**config.mk**
```make
export PLATFORM = ihp-sg13g2
export DESIGN_NAME = alu_seq
export DESIGN_NICKNAME = d
export VERILOG_FILES = /design/src/rtl/alu_seq.sv
export SDC_FILE = /design/constraint.sdc
export NUM_CORES = 1
export LEC_CHECK = 0
export BUFFER_PORTS_ARGS = -buffer_cell sg13g2_buf_2
export CAP_MARGIN = 20
export CELL_PAD_IN_SITES_DETAIL_PLACEMENT = 0
export CELL_PAD_IN_SITES_GLOBAL_PLACEMENT = 1
export CORE_AREA = 18 18 126 140
export CTS_BUF_LIST = sg13g2_buf_2
export DETAILED_ROUTE_END_ITERATION = 8
export DIE_AREA = 0 0 144 158
export GPL_TIMING_DRIVEN = 0
export PLACE_DENSITY_LB_ADDON = 0.3
export SYNTH_ARGS = -nofsm -noshare
export SYNTH_HDL_FRONTEND = slang
export SYNTH_SLANG_ARGS = --single-unit
```
**constraint.sdc**
```tcl
create_clock -name clk -period 4.3 [get_ports clk]
set_input_delay 0.86 -clock clk [delete_from_list [all_inputs] [get_ports clk]]
set_output_delay 0.86 -clock clk [all_outputs]
set_load 0.01 [all_outputs]
```
**src/rtl/alu_seq.sv**
```systemverilog
// alu_seq: registered, width-parametrised ALU with a start/busy/done handshake.
// Single-cycle ops complete on the accepting edge; multiply and divide iterate
// over W steps when ALU_MULDIV_EN is defined. With ALU_MULDIV_EN undefined,
// 1110/1111 return rslt=0, sc_o=1 and busy is tied low.
//
// state | meaning
// IDLE  | ready; a start is accepted here only
// ITER  | shift-add / restoring-divide steps in progress
// FIN   | iterations complete; result and flags register on the next edge
module alu_seq #(
    parameter int W = 8
) (
    input  logic         clk,
    input  logic         reset_n,
    input  logic         start,
    input  logic [3:0]   alu_cmd,
    input  logic [W-1:0] inA,
    input  logic [W-1:0] inB,
    input  logic         sc_i,
    output logic [W-1:0] rslt,
    output logic         sc_o,
    output logic         zero,
    output logic         pari,
    output logic         busy,
    output logic         done
);

    typedef enum logic [1:0] {IDLE, ITER, FIN} state_t;

    state_t       state;
    logic [W-1:0] sc_r;
    logic         sc_c;
    logic [W:0]   wide;
    logic [W-1:0] nxt_r;
    logic         nxt_c;

    // Single-cycle result, taken straight from the inputs at the accepting edge
    always_comb begin
        sc_r = '0;
        sc_c = 1'b0;
        wide = '0;
        case (alu_cmd)
            4'b0000: {sc_c, sc_r} = {1'b0, inA} + {1'b0, inB};
            4'b0001: begin
                sc_r = inA - inB;
                sc_c = (inA < inB);
            end
            4'b0010: {sc_c, sc_r} = {1'b0, inA} + {1'b0, inB} + {{W{1'b0}}, sc_i};
            4'b0011: sc_r = inA;
            4'b0100: sc_r = inB;
            4'b0101: sc_r = ~(inA | inB);
            4'b0110: sc_r = inA ^ inB;
            4'b0111: sc_r = inA & inB;
            4'b1000: sc_r = inA | inB;
            // The extra bit above/below A catches the last bit shifted out;
            // amounts beyond W shift everything out and leave both at zero.
            4'b1001: begin
                wide = {1'b0, inA} << inB;
                {sc_c, sc_r} = wide;
            end
            4'b1010: begin
                wide = {inA, 1'b0} >> inB;
                sc_r = wide[W:1];
                sc_c = wide[0];
            end
            4'b1011: sc_r = {{(W-1){1'b0}}, (inA == inB)};
            4'b1100: sc_r = {{(W-1){1'b0}}, (inA < inB)};
            4'b1101: sc_r = {{(W-1){1'b0}}, ^inB};
`ifdef ALU_MULDIV_EN
            // Only the divide-by-zero case of 1111 reaches the single-cycle path
            4'b1111: begin
                sc_r = '1;
                sc_c = 1'b1;
            end
`else
            4'b1110, 4'b1111: begin
                sc_r = '0;
                sc_c = 1'b1;
            end
`endif
            default: begin
                sc_r = '0;
                sc_c = 1'b0;
            end
        endcase
    end

`ifdef ALU_MULDIV_EN
    localparam int CW = $clog2(W + 1);

    logic [2*W-1:0] p;
    logic [2*W-1:0] p_src;
    logic [2*W-1:0] p_nxt;
    logic [W-1:0]   opd;
    logic [W-1:0]   opd_src;
    logic           is_div;
    logic           div_src;
    logic [CW-1:0]  cnt;
    logic           busy_q;
    logic           is_multi;
    logic [W:0]     sum;
    logic [W:0]     rem_t;
    logic           ge;
    logic [W-1:0]   rem_new;

    assign busy     = busy_q;
    assign is_multi = (alu_cmd == 4'b1110) || ((alu_cmd == 4'b1111) && (inB != '0));

    // One multiply/divide step; the first step runs on the accepting edge
    // straight from the inputs, the rest from the held registers.
    // p holds {acc, multiplier} for mul and {remainder, dividend/quotient} for div.
    always_comb begin
        p_src   = (state == IDLE) ? {{W{1'b0}}, (alu_cmd[0] ? inA : inB)} : p;
        opd_src = (state == IDLE) ? (alu_cmd[0] ? inB : inA) : opd;
        div_src = (state == IDLE) ? alu_cmd[0] : is_div;
        sum     = {1'b0, p_src[2*W-1:W]} + {1'b0, (p_src[0] ? opd_src : {W{1'b0}})};
        rem_t   = {p_src[2*W-1:W], p_src[W-1]};
        ge      = (rem_t >= {1'b0, opd_src});
        rem_new = ge ? W'(rem_t - {1'b0, opd_src}) : rem_t[W-1:0];
        if (div_src)
            p_nxt = {rem_new, p_src[W-2:0], ge};
        else
            p_nxt = {sum, p_src[W-1:1]};
    end

    // Pick the value that lands in rslt/sc_o: iterative result in FIN, else single-cycle
    always_comb begin
        nxt_r = sc_r;
        nxt_c = sc_c;
        if (state == FIN) begin
            nxt_r = p[W-1:0];
            nxt_c = is_div ? 1'b0 : (|p[2*W-1:W]);
        end
    end
`else
    assign busy = 1'b0;

    // Without the iterative datapath every op is single-cycle
    always_comb begin
        nxt_r = sc_r;
        nxt_c = sc_c;
    end
`endif

    // Sequencer with registered result, flags and handshake
    always_ff @(posedge clk or negedge reset_n) begin
        if (!reset_n) begin
            state <= IDLE;
            rslt  <= '0;
            sc_o  <= 1'b0;
            zero  <= 1'b1;
            pari  <= 1'b0;
            done  <= 1'b0;
`ifdef ALU_MULDIV_EN
            busy_q <= 1'b0;
            p      <= '0;
            opd    <= '0;
            is_div <= 1'b0;
            cnt    <= '0;
`endif
        end else begin
            done <= 1'b0;
            case (state)
                IDLE: begin
                    if (start) begin
`ifdef ALU_MULDIV_EN
                        if (is_multi) begin
                            state  <= ITER;
                            busy_q <= 1'b1;
                            p      <= p_nxt;
                            opd    <= opd_src;
                            is_div <= div_src;
                            cnt    <= CW'(1);
                        end else
`endif
                        begin
                            rslt <= nxt_r;
                            sc_o <= nxt_c;
                            zero <= ~|nxt_r;
                            pari <= ^nxt_r;
                            done <= 1'b1;
                        end
                    end
                end
`ifdef ALU_MULDIV_EN
                ITER: begin
                    p   <= p_nxt;
                    cnt <= cnt + CW'(1);
                    if (cnt == CW'(W - 1))
                        state <= FIN;
                end
                FIN: begin
                    rslt   <= nxt_r;
                    sc_o   <= nxt_c;
                    zero   <= ~|nxt_r;
                    pari   <= ^nxt_r;
                    done   <= 1'b1;
                    busy_q <= 1'b0;
                    state  <= IDLE;
                end
`endif
                default: state <= IDLE;
            endcase
        end
    end

endmodule

```
; Yosys cells after proc, flatten, opt, wreduce, memory -nomap -nowiden
; Cells that the tools add are included.
[op_classes]
n_addsub = 3
shifts = 2
n_bitwise = 4
n_mux = 3
n_eq_ne = 16
n_reduce_logical = 6
order_cmp = 1
[op_table]
columns = op, count
row1 = case mux 8 bit (15 select lines), 1
row2 = equality test 4 bit (second input constant), 8
row3 = equality test 4 x 3 -> 1 bit (second input constant), 4
row4 = parity 8 bit, 2
row5 = adder 8 x 8 -> 9 bit, 1
row6 = adder 9 x 1 -> 9 bit, 1
row7 = left shift 8 x 8 -> 9 bit, 1
row8 = >> shifter 9 x 8 -> 9 bit, 1
row9 = AND 8 bit, 1
row10 = equality test 4 x 2 -> 1 bit (second input constant), 2
row11 = equality test 8 bit, 1
row12 = < comparator 8 bit, 1
row13 = inverter 8 bit, 1
row14 = OR 8 bit, 1
row15 = OR reduction 8 bit, 1
row16 = subtractor 8 bit, 1
row17 = XOR 8 bit, 1
row18 = case mux 1 bit (6 select lines), 1
row19 = equality test 4 x 1 -> 1 bit (second input constant), 1
row20 = logical NOT 4 bit, 1
row21 = OR reduction 2 bit, 1
row22 = logical NOT 1 bit, 1
row23 = two-way mux 1 bit, 1
[totals]
input_bits = 24
word_cells = 40
regBits = 12
output_inout_bits = 13

; Longest topological paths before layout
; Gate-level depths: netlist (run 1).
[logic_depth]
ltp_word = 5
mapped_depth = 15
depth_no_buf = 12

; Worst setup path before layout (run 1)
; No wires, ideal clock.
[synth_timing]
path_kind = input port to flip-flop
from = in inB[0]
to = reg zero
slack_ns = 1.644
path_stages = 14
t_arrival_ns = 2.533
n_path_buf = 2
cell_sequence = buf_8 -> buf_8 -> nand4_1 -> nand4_1 -> nand2_2 -> o21ai_1 -> nand3_1 -> nand4_1 -> xnor2_1 -> nand4_1 -> xnor2_1 -> a221oi_1 -> nand4_1 -> mux2_1
[synth_between]
elab_chain_cells = 5
word_cells_on_any_way = 15
[synth_rtl]
columns = element, line
row1 = from (decl), 18  ; input logic [W-1:0] inB,
row2 = adder 8 x 8 -> 9 bit / OR 8 bit (equally long branches), -
row3 = adder 9 x 1 -> 9 bit / inverter 8 bit (equally long branches), "48, 51"
row4 = case mux 8 bit (15 select lines) *, 42  ; case (alu_cmd)
row5 = OR reduction 8 bit *, 179  ; zero <= ~|nxt_r;
row6 = logical NOT 1 bit *, 179
row7 = to (signal assigned), 179
row8 = to (decl), 22  ; output logic zero,
; Every way passes the cells marked *; elsewhere a longest branch is shown, timed or not.
; A chain may end at the register's enable or synchronous reset.

; Worst setup path in the final report (run 1)
[layout_timing]
from = in inB[0]
to = reg pari
[layout_between]
elab_chain_cells = 4
word_cells_on_any_way = 14
[layout_rtl]
columns = element, line
row1 = adder 8 x 8 -> 9 bit / OR 8 bit (equally long branches), -
row2 = adder 9 x 1 -> 9 bit / inverter 8 bit (equally long branches), "48, 51"
row3 = case mux 8 bit (15 select lines) *, 42
row4 = parity 8 bit *, 180  ; pari <= ^nxt_r;
row5 = to (signal assigned), 180
row6 = to (decl), 23  ; output logic pari,
; Marks and branches as above.

==> results of run 1 <==
report_power, final:
group	internal [uW]	switching, uW
registers	168	4.56
logic	106	148
clock network	13.9	20.0
total	287	173
how the worst max path moves through the flow:
stage | endpoint | slack (ps) | cells after the start
2_1_floorplan | zero | 1640 | 14
4_1_cts | pari | 990 | 17
6_report | pari | 940 | 17
3_5_place_dp | pari | 800 | 17
5_1_grt | pari | 790 | 17
3_3_place_gp | pari | 1100 | 13
cell usage in the layout (no fill, tap or decap), drive strengths merged, types with 15 or more instances in the layout:
master,Yosys,final
buf,52,114
o21ai,51,51
nand2,50,50
a21oi,44,44
nor2,41,41
xnor2,23,23
nand3,20,20
nand2b,17,17
mux2,16,16
a221oi,16,16
inv,16,16
nand4,15,15
a22oi,15,15
nor2b,15,15
and2,15,15
worst reg2reg max path: cells and delay by family (launching register included):
family / cells / stage delay (ps)
flip-flops: 1 / 200
AO/OA/AOI/OAI: 1 / 60
AND/OR/NAND/NOR: 1 / 40
metal layers:
metal   up-vias  wire length [um]
Metal1     1920                 -
Metal2     1846              7877
Metal3      208              7089
Metal4        2              1525
Metal5        -                20
stage by stage:
step | instance area (um^2) | std cells | worst slack (ps) | total power, uW
CTS | 6136 | 560 | 985.7 | 457.5
global placement | 5841 | 520 | 1096 | 411.9
global route | 6136 | 560 | 790.3 | 489.2
floorplan | 5641 | 498 | 1644 | 349.6
detailed placement | 6109 | 557 | 802.3 | 423.7
finish | 6136 | 560 | 937.6 | 460.3
cells by family after synthesis:
family	Yosys count	share of synthesized area
DFF	12	0.1042
xor gates and xnor gates	35	0.09007
and+or+nand+nor	226	0.3703
AOI/OAI and AO/OA	135	0.2431
buffers and inverters	68	0.1058
other	1	0.001287
muxes	21	0.08524
flip-flops by register name (all words and copies together), names as in the netlist:
signal	count
sc_o	1
rslt	8
zero	1
done	1
pari	1
final cells by class:
class	instances	area [um^2]
tie	1	7.258
sequential	12	587.9
timing repair buffer	59	468.1
fill	860	6869
multi-input combinational	417	4449
clock buffer	3	27.22
inverter	16	88.91
buffer	52	508.0
==> qor.txt, run 1 <==
Most used cell, CP = xnor2_1
Synth cell count leaders = o21ai_1 (51), nand2_1 (49), a21oi_1 (44), nor2_1 (41), buf_1 (30)
Worst VDD drop = 1.065 mV
Grt Metal2 use = 0.2641
Routability Congestion = 0.5399
# H-tree levels = 1
Power density cells = 75.01 nW/um^2
Initial antenna violation count = 0
GR Overflow Total = 0
Total Routing Usage GR = 0.09877
Setup bufs post-CTS = 0
Gate Count Post-Synth = 498
Crit path launch type = primary input
Ports = 37
Crit Reg-Reg Startpoint = rslt[7]
Max-fanout violation count = 0
MaxCap Viol Count = 0
Core area = 13010 um^2
Chip width = 144 um
Setup violators final = 0
Max stage delay on crit path = 300 ps
Post-layout util = 0.4718
Share of layout cells above drive strength 1 = 0.09464
Worst-path clk slew = 60 ps
Share of the synthesized area in the top cell type = 0.1042
Post-synth top area cell = dfrbpq_1
Cell with the most instances after synthesis = o21ai_1
Hold buffer count at cts = 0
Worst setup path start = inB[0]
Mapped Avg Cell Area = 11.33 um^2
WL/cell = 29.49 um
# diodes = 0
Via count of the first global-routing pass = 3715
Fin crit period = 3362 ps
Seq cells post-synth = 12
Critical R2R Capture = rslt[7]
CP delay by family, top = buffers and inverters
CP max-delay cell = mux4_1
Die area = 22750 um^2
Area grow syn2layout = 8.781%
CP bufs+invs = 5
Detailed Place HPWL = 13750 um
Synth unique cells = 36
Post-route ant nets = 0
Critical-path cell list = buf_8 -> buf_8 -> buf_1 -> buf_4 -> buf_1 -> mux4_1 -> a21o_1 -> a22oi_1 -> nor3_1 -> a221oi_1 -> nand4_1 -> a221oi_1 -> xor2_1 -> xnor2_1 -> xnor2_1 -> xnor2_1 -> a21oi_1
Worst-skew pair later-pin latency = 160 ps
Largest net degree at the start of global routing = 9
Critical Path AT = 3410 ps
Final worst-path cycle share = 0.7820
Synth warn = 1
# resized after CTS = 0
Hold_ws = 301.3 ps
Final Skew = 0 ps
CP Max Fanout = 8
Kind of critical path = primary input to flop
Ranking of synthesized cells by area = dfrbpq_1 (10%), o21ai_1 (8.2%), a21oi_1 (7.1%), nand2_1 (6.3%), xnor2_1 (5.9%)
Outcome = finished, final reports clean
Hold Path Depth = 2
Die height = 158 um
Slew Limit Fails = 0
Initial core utilization = 0.4337
Syn_nets = 522
RSZ-0062 raised after global routing = no
Hold Crit Start = rslt[4]
Via count = 3976
Least-Margin Pin Slew = 425.2 ps
Final wirelength = 16510 um
Pre-antenna DRT Iters = 5
Worst Hold Path EP = rslt[4]
Mapped cell area = 5641 um^2
Slew Limit Headroom = 0.8304
Setup TNS = 0 ps
Sequential share of the synthesized area = 0.1042
# Taps = 0
Num rows = 32
Drc violations = 0
Global routing's busiest layer = Metal2
I/O Buffers = 22
Final Hold Vio Count = 0
CTS Buf Count = 3
Initial DRC count = 396
Max Root-Sink Buffers = 2
GRT Metal4 Usage = 0.01318
CP endpoint kind = flop
Worst r2r path cells = 2
Leakage = 0.4470 uW
CTS Root Cell = buf_2
Routing usage on Metal3 = 0.1392
Hold Crit Class = flop to flop
F_max = 297.4 MHz
Num Clock Sinks = 12
Reg2reg setup slack = 3870 ps
DR vias/cell = 7.100
Worst path required time = 4350 ps
First-pass GRT wire length = 25520 um
Final #Nets = 586
Predominant post-synthesis flop cell = dfrbpq_1
CTS tree = done
Note: power is estimated with default switching activity, not from simulation.
==> run 2, diff against run 1 <==
ABC_AREA = 1   (was unset)
CORE_AREA = 18 18 119 132   (was 18 18 126 140)
DIE_AREA = 0 0 137 150   (was 0 0 144 158)
clock period = 3.2 ns   (was 4.3 ns; I/O delays follow)
==> qor.txt, run 2 <==
Synth warn = 1
Fin crit period = 2451 ps
Ports = 37
Post-route ant nets = 0
CP endpoint kind = flop
Least-Margin Pin Slew = 432.2 ps
Kind of critical path = primary input to flop
Initial core utilization = 0.4466
Hold buffer count at cts = 0
Die height = 150 um
Final worst slack = 749.0 ps
P_int = 358.6 uW
Max reg flops = 8
CP Max Fanout = 8
Worst-path clk slew = 60 ps
CTS tree = done
Worst-skew pair later-pin latency = 160 ps
Predominant post-synthesis flop cell = dfrbpq_1
WL/cell = 23.07 um
Mapped Avg Cell Area = 10.06 um^2
Hold Crit Class = flop to flop
Worst path required time = 3250 ps
Ranking of synthesized cells by area = nand2_1 (18%), dfrbpq_1 (12%), nand3_1 (11%), nor2_1 (5.9%), xnor2_1 (5.9%)
Sw Ratio = 0.3515
RSZ-0062 raised after global routing = no
Initial antenna violation count = 0
F_max = 408.0 MHz
Sequential power share = 0.424
CP bufs+invs = 4
Comb power frac = 0.488
Fill cells = 760
Slew Limit Fails = 0
Crit path launch type = primary input
Seq cells post-synth = 12
Pre-antenna DRT Iters = 5
# H-tree levels = 1
Most used cell, CP = nand2_1
Max Root-Sink Buffers = 2
Final worst-path cycle share = 0.7659
Final Hold Vio Count = 0
Synth cell count leaders = nand2_1 (123), nand3_1 (61), inv_1 (51), nor2_1 (40), a21oi_1 (30)
# resized after CTS = 0
Outcome = finished, final reports clean
Drc violations = 0
Most common cell after layout, fill and taps aside = nand2_1
Worst VDD drop = 2.190 mV
CP max-delay cell = nor3_2
Critical Path AT = 2500 ps
Largest net degree at the start of global routing = 9
DR vias/cell = 6.021
Cell with the most instances after synthesis = nand2_1
Detailed Place HPWL = 10180 um
Share of the synthesized area in the top cell type = 0.1818
Leakage = 0.3770 uW
Slew Limit Headroom = 0.8276
Post-layout util = 0.4717
Final #Nets = 546
Hold_ws = 306.9 ps
Post-synth top area cell = nand2_1
Via count of the first global-routing pass = 3036
Total Routing Usage GR = 0.07856
Setup TNS = 0 ps
Power density cells = 106.7 nW/um^2
Mapped cell area = 4912 um^2
Setup Slack @ Placement = 566.1 ps
Gate Count Post-Synth = 488
MaxCap Viol Count = 0
# diodes = 0
Final wirelength = 12000 um
Commonest cells after routing, fill and taps aside = nand2_1 (123), nand3_1 (61), inv_1 (51)
First-pass GRT wire length = 18800 um
Max-fanout violation count = 0
Routability Congestion = 0.4950
# Taps = 0
CTS Buf Count = 3
Largest reg by FF count = rslt
Synth unique cells = 35
Area grow syn2layout = 5.615%
Max stage delay on crit path = 260 ps
Setup bufs post-CTS = 0
Clock power frac = 0.089
Cell area after layout = 5187 um^2
I/O Buffers = 21
Share of layout cells above drive strength 1 = 0.1635
GR Overflow Total = 0
CP delay by family, top = simple AND/OR/NAND/NOR gates
Num rows = 29
Via count = 3131
Setup violators final = 0
Chip width = 137 um
Sequential share of the synthesized area = 0.1197
Die area = 20550 um^2
Num Clock Sinks = 12
Placed cell areas = 5160 um^2
Syn_nets = 512
CTS Root Cell = buf_2
Final Skew = 0 ps
Critical-path cell list = buf_8 -> nor3_2 -> buf_8 -> buf_1 -> nand3_1 -> inv_2 -> nand2_1 -> nand4_1 -> nor2b_1 -> nor2_1 -> nand2_2 -> nand2_1 -> nand2_2 -> nand2_1 -> nand2_1 -> nand2_1 -> nand2_2 -> nand2b_2 -> nand3_1 -> nand2_2
Initial DRC count = 220
Core area = 11000 um^2
Sw power = 194.6 uW
[run 2: through the flow]
stage                     total power (uW)  instances
final                                553.6        520
after global routing                 589.2        520
after CTS                            552.6        520
after detailed placement             506.1        517
after global placement               498.6        509
after floorplan                      433.5        488
[run 2: layout make-up]
| cell class | instances | area, um^2 | share of cell area |
|---|---|---|---|
| inverters | 57 | 332.0 | 0.06401 |
| clock buffers | 3 | 27.22 | 0.005247 |
| tie cells | 1 | 7.258 | 0.001399 |
| plain buffers | 21 | 362.9 | 0.06995 |
| flip-flops and latches | 12 | 587.9 | 0.1133 |
| multi-input cells | 397 | 3622 | 0.6981 |
| repair buffers | 29 | 248.6 | 0.04792 |
[run 2: kinds of logic (layout without fill, tap and decap cells)]
group,Yosys count,count (layout),synth area share
DFF,12,12,0.1197
buffers and inverters,78,110,0.1415
AOI/OAI and AO/OA,69,69,0.1388
other,1,1,0.001478
and+or+nand+nor,303,303,0.5216
muxes,4,4,0.01478
xor gates and xnor gates,21,21,0.06207
[run 2: path summary, 6_finish.rpt]
kind	start	end	slack, ps	cells after the start
min reg2reg	sc_o	sc_o	310	2
min	sc_o	sc_o	310	2
max in group asynchronous	reset_n	rslt[0]	2270	2
max reg2reg	rslt[0]	rslt[0]	2770	1
min in group asynchronous	reset_n	rslt[7]	780	2
max	inB[5]	pari	750	20
[run 2: layer usage]
metal | vias to the layer above | global-route usage | routed length [um]
Metal1 | 1646 | - | -
Metal2 | 1391 | 0.2123 | 6556
Metal3 | 94 | 0.1146 | 4938
Metal4 | 0 | 0.002348 | 504
Metal5 | - | 0 | 0
[run 2: power groups by stage]
| stage | clock network [uW] | logic, uW | registers (uW) |
|---|---|---|---|
| final | 49.1 | 270 | 234 |
| after global routing | 55.1 | 297 | 237 |
| after CTS | 49.0 | 269 | 235 |
| after detailed placement | 0 | 268 | 238 |
| after global placement | 0 | 261 | 237 |
| after floorplan | 0 | 192 | 242 |
==> run 3, diff against run 2 <==
clock period = 2.45 ns   (was 3.2 ns; I/O delays follow)
==> qor.txt, run 3 (synthesized netlist as in run 2, its figures left out) <==
Outcome = finished, final reports clean
Sw power = 254.6 uW
Via count of the first global-routing pass = 3036
Sequential power share = 0.423
Initial DRC count = 211
Die area = 20550 um^2
Post-route ant nets = 0
Critical-path cell list = buf_8 -> nor3_2 -> buf_8 -> buf_1 -> nand3_1 -> inv_2 -> nand2_1 -> nand4_1 -> nor2b_1 -> nor2_1 -> nand2_2 -> nand2_1 -> nand2_2 -> nand2_1 -> nand2_1 -> nand2_1 -> nand2_2 -> nand2b_2 -> nand3_1 -> nand2_2
Num Clock Sinks = 12
Final #Nets = 547
Power density cells = 139.3 nW/um^2
Final worst-path cycle share = 0.9071
Drc violations = 0
Reg2reg setup slack = 2020 ps
CP Max Fanout = 8
Setup violators final = 0
Max-fanout violation count = 0
Initial core utilization = 0.4466
I/O Buffers = 21
Hold Crit Class = flop to flop
Most used cell, CP = nand2_1
MaxCap Viol Count = 0
Worst VDD drop = 2.860 mV
# Taps = 0
Crit Reg-Reg Startpoint = rslt[0]
Commonest cells after routing, fill and taps aside = nand2_1 (123), nand3_1 (61), inv_1 (51)
Max Root-Sink Buffers = 2
Via count = 3142
Kind of critical path = primary input to flop
CP bufs+invs = 4
CP endpoint kind = flop
Clock power frac = 0.088
Placed cells = 517
Final worst slack = 227.6 ps
Worst path required time = 2500 ps
Worst setup path start = inB[5]
Routability Congestion = 0.4950
Final Hold Vio Count = 0
Worst-path clk slew = 60 ps
First-pass GRT wire length = 18800 um
Most common cell after layout, fill and taps aside = nand2_1
CP max-delay cell = nand3_1
WL/cell = 23.08 um
Critical Path AT = 2270 ps
Footprint of the multi-input gates = 3622 um^2
Slew Limit Fails = 0
Leakage = 0.3764 uW
Total Routing Usage GR = 0.07856
GR Overflow Total = 0
Max reg flops = 8
Pre-antenna DRT Iters = 4
Critical R2R Capture = rslt[0]
Slew Limit Headroom = 0.8269
Share of layout cells above drive strength 1 = 0.1631
Comb power frac = 0.488
CTS tree = done
Area grow syn2layout = 5.763%
CTS Buf Count = 3
Ports = 37
Initial antenna violation count = 0
Crit path launch type = primary input
Fin crit period = 2222 ps
Worst-skew pair later-pin latency = 160 ps
Core area = 11000 um^2
Die height = 150 um
P_int = 468.6 uW
Setup Slack @ Placement = -33.93 ps
Fill cells = 761
CTS Root Cell = buf_2
# H-tree levels = 1
Least-Margin Pin Slew = 433.9 ps
Critical Path Sink = pari
Largest reg by FF count = rslt
Worst r2r path cells = 1
Worst path depth = 20
Final wirelength = 12030 um
Register area = 587.9 um^2
CP delay by family, top = simple AND/OR/NAND/NOR gates
Sw Ratio = 0.3519
Chip width = 137 um
Max stage delay on crit path = 240 ps
Hold buffer count at cts = 0
# diodes = 0
Largest net degree at the start of global routing = 9
F_max = 450.0 MHz
RSZ-0062 raised after global routing = no
Final Skew = 0 ps
DR vias/cell = 6.031
Detailed Place HPWL = 10180 um
Final non-filler cell total = 521
Num rows = 29
run 3: changes by cell type in the layout (fill, tap and decap cells not counted), sizes merged:
| cell | previous run | this run |
|---|---|---|
| buf | 53 | 54 |
run 3: power groups by stage:
stage	Clock (uW)	Combinational, uW	Sequential (uW)
6_report	64.0	353	306
4_1_cts	64.0	351	307
3_5_place_dp	0	350	311
2_1_floorplan	0	250	316
3_3_place_gp	0	341	310
5_1_grt	72.0	389	309
run 3: timing repair:
item                                   4_1_cts  5_1_grt
endpoints found under the hold margin        0        0
resized for setup                            0        0
setup endpoints to repair                    0        1
setup buffers                                0        1
run 3: worst min path at each step:
| stage | from | end | cells after the start | slack (ps) |
|---|---|---|---|---|
| final | sc_o | sc_o | 2 | 310 |
| after global routing | pari | pari | 2 | 330 |
| after CTS | pari | pari | 2 | 310 |
| after detailed placement | rslt[4] | rslt[4] | 2 | 290 |
| after global placement | rslt[6] | rslt[6] | 2 | 290 |
| after floorplan | rslt[1] | rslt[1] | 2 | 300 |
run 3: metrics by stage:
| stage | TNS, ps | utilization | hold slack [ps] | power [uW] | area (um^2) |
|---|---|---|---|---|---|
| 2_1_floorplan | 0 | - | 299.3 | 566.2 | 4912 |
| 3_3_place_gp | 0 | 0.4640 | 287.4 | 651.2 | 5102 |
| 3_5_place_dp | -33.93 | 0.4692 | 286.0 | 660.9 | 5160 |
| 4_1_cts | 0 | 0.4717 | 309.3 | 721.8 | 5187 |
| 5_1_grt | 0 | 0.4724 | 332.4 | 769.8 | 5195 |
| 6_report | 0 | 0.4724 | 306.8 | 723.6 | 5195 |
run 3: final cells by class:
class	count	share of cell area
repair buffers	30	0.04925
flip-flops and latches	12	0.1132
plain buffers	21	0.06986
tie cells	1	0.001397
multi-input cells	397	0.6972
inverters	57	0.06392
clock buffers	3	0.005239
run 3: tightest hold or removal path: cells and delay by family (launching register included):
kind,cells,cell delay (ps)
compound gates,1,50
flops,1,190
buf+inv,1,30
run 3: layer usage:
metal / global-route usage / vias to the layer above / wire (um)
Metal1: - / 1646 / -
Metal2: 0.2123 / 1394 / 6548
Metal3: 0.1146 / 102 / 4953
Metal4: 0.002348 / 0 / 523
Metal5: 0 / - / 0
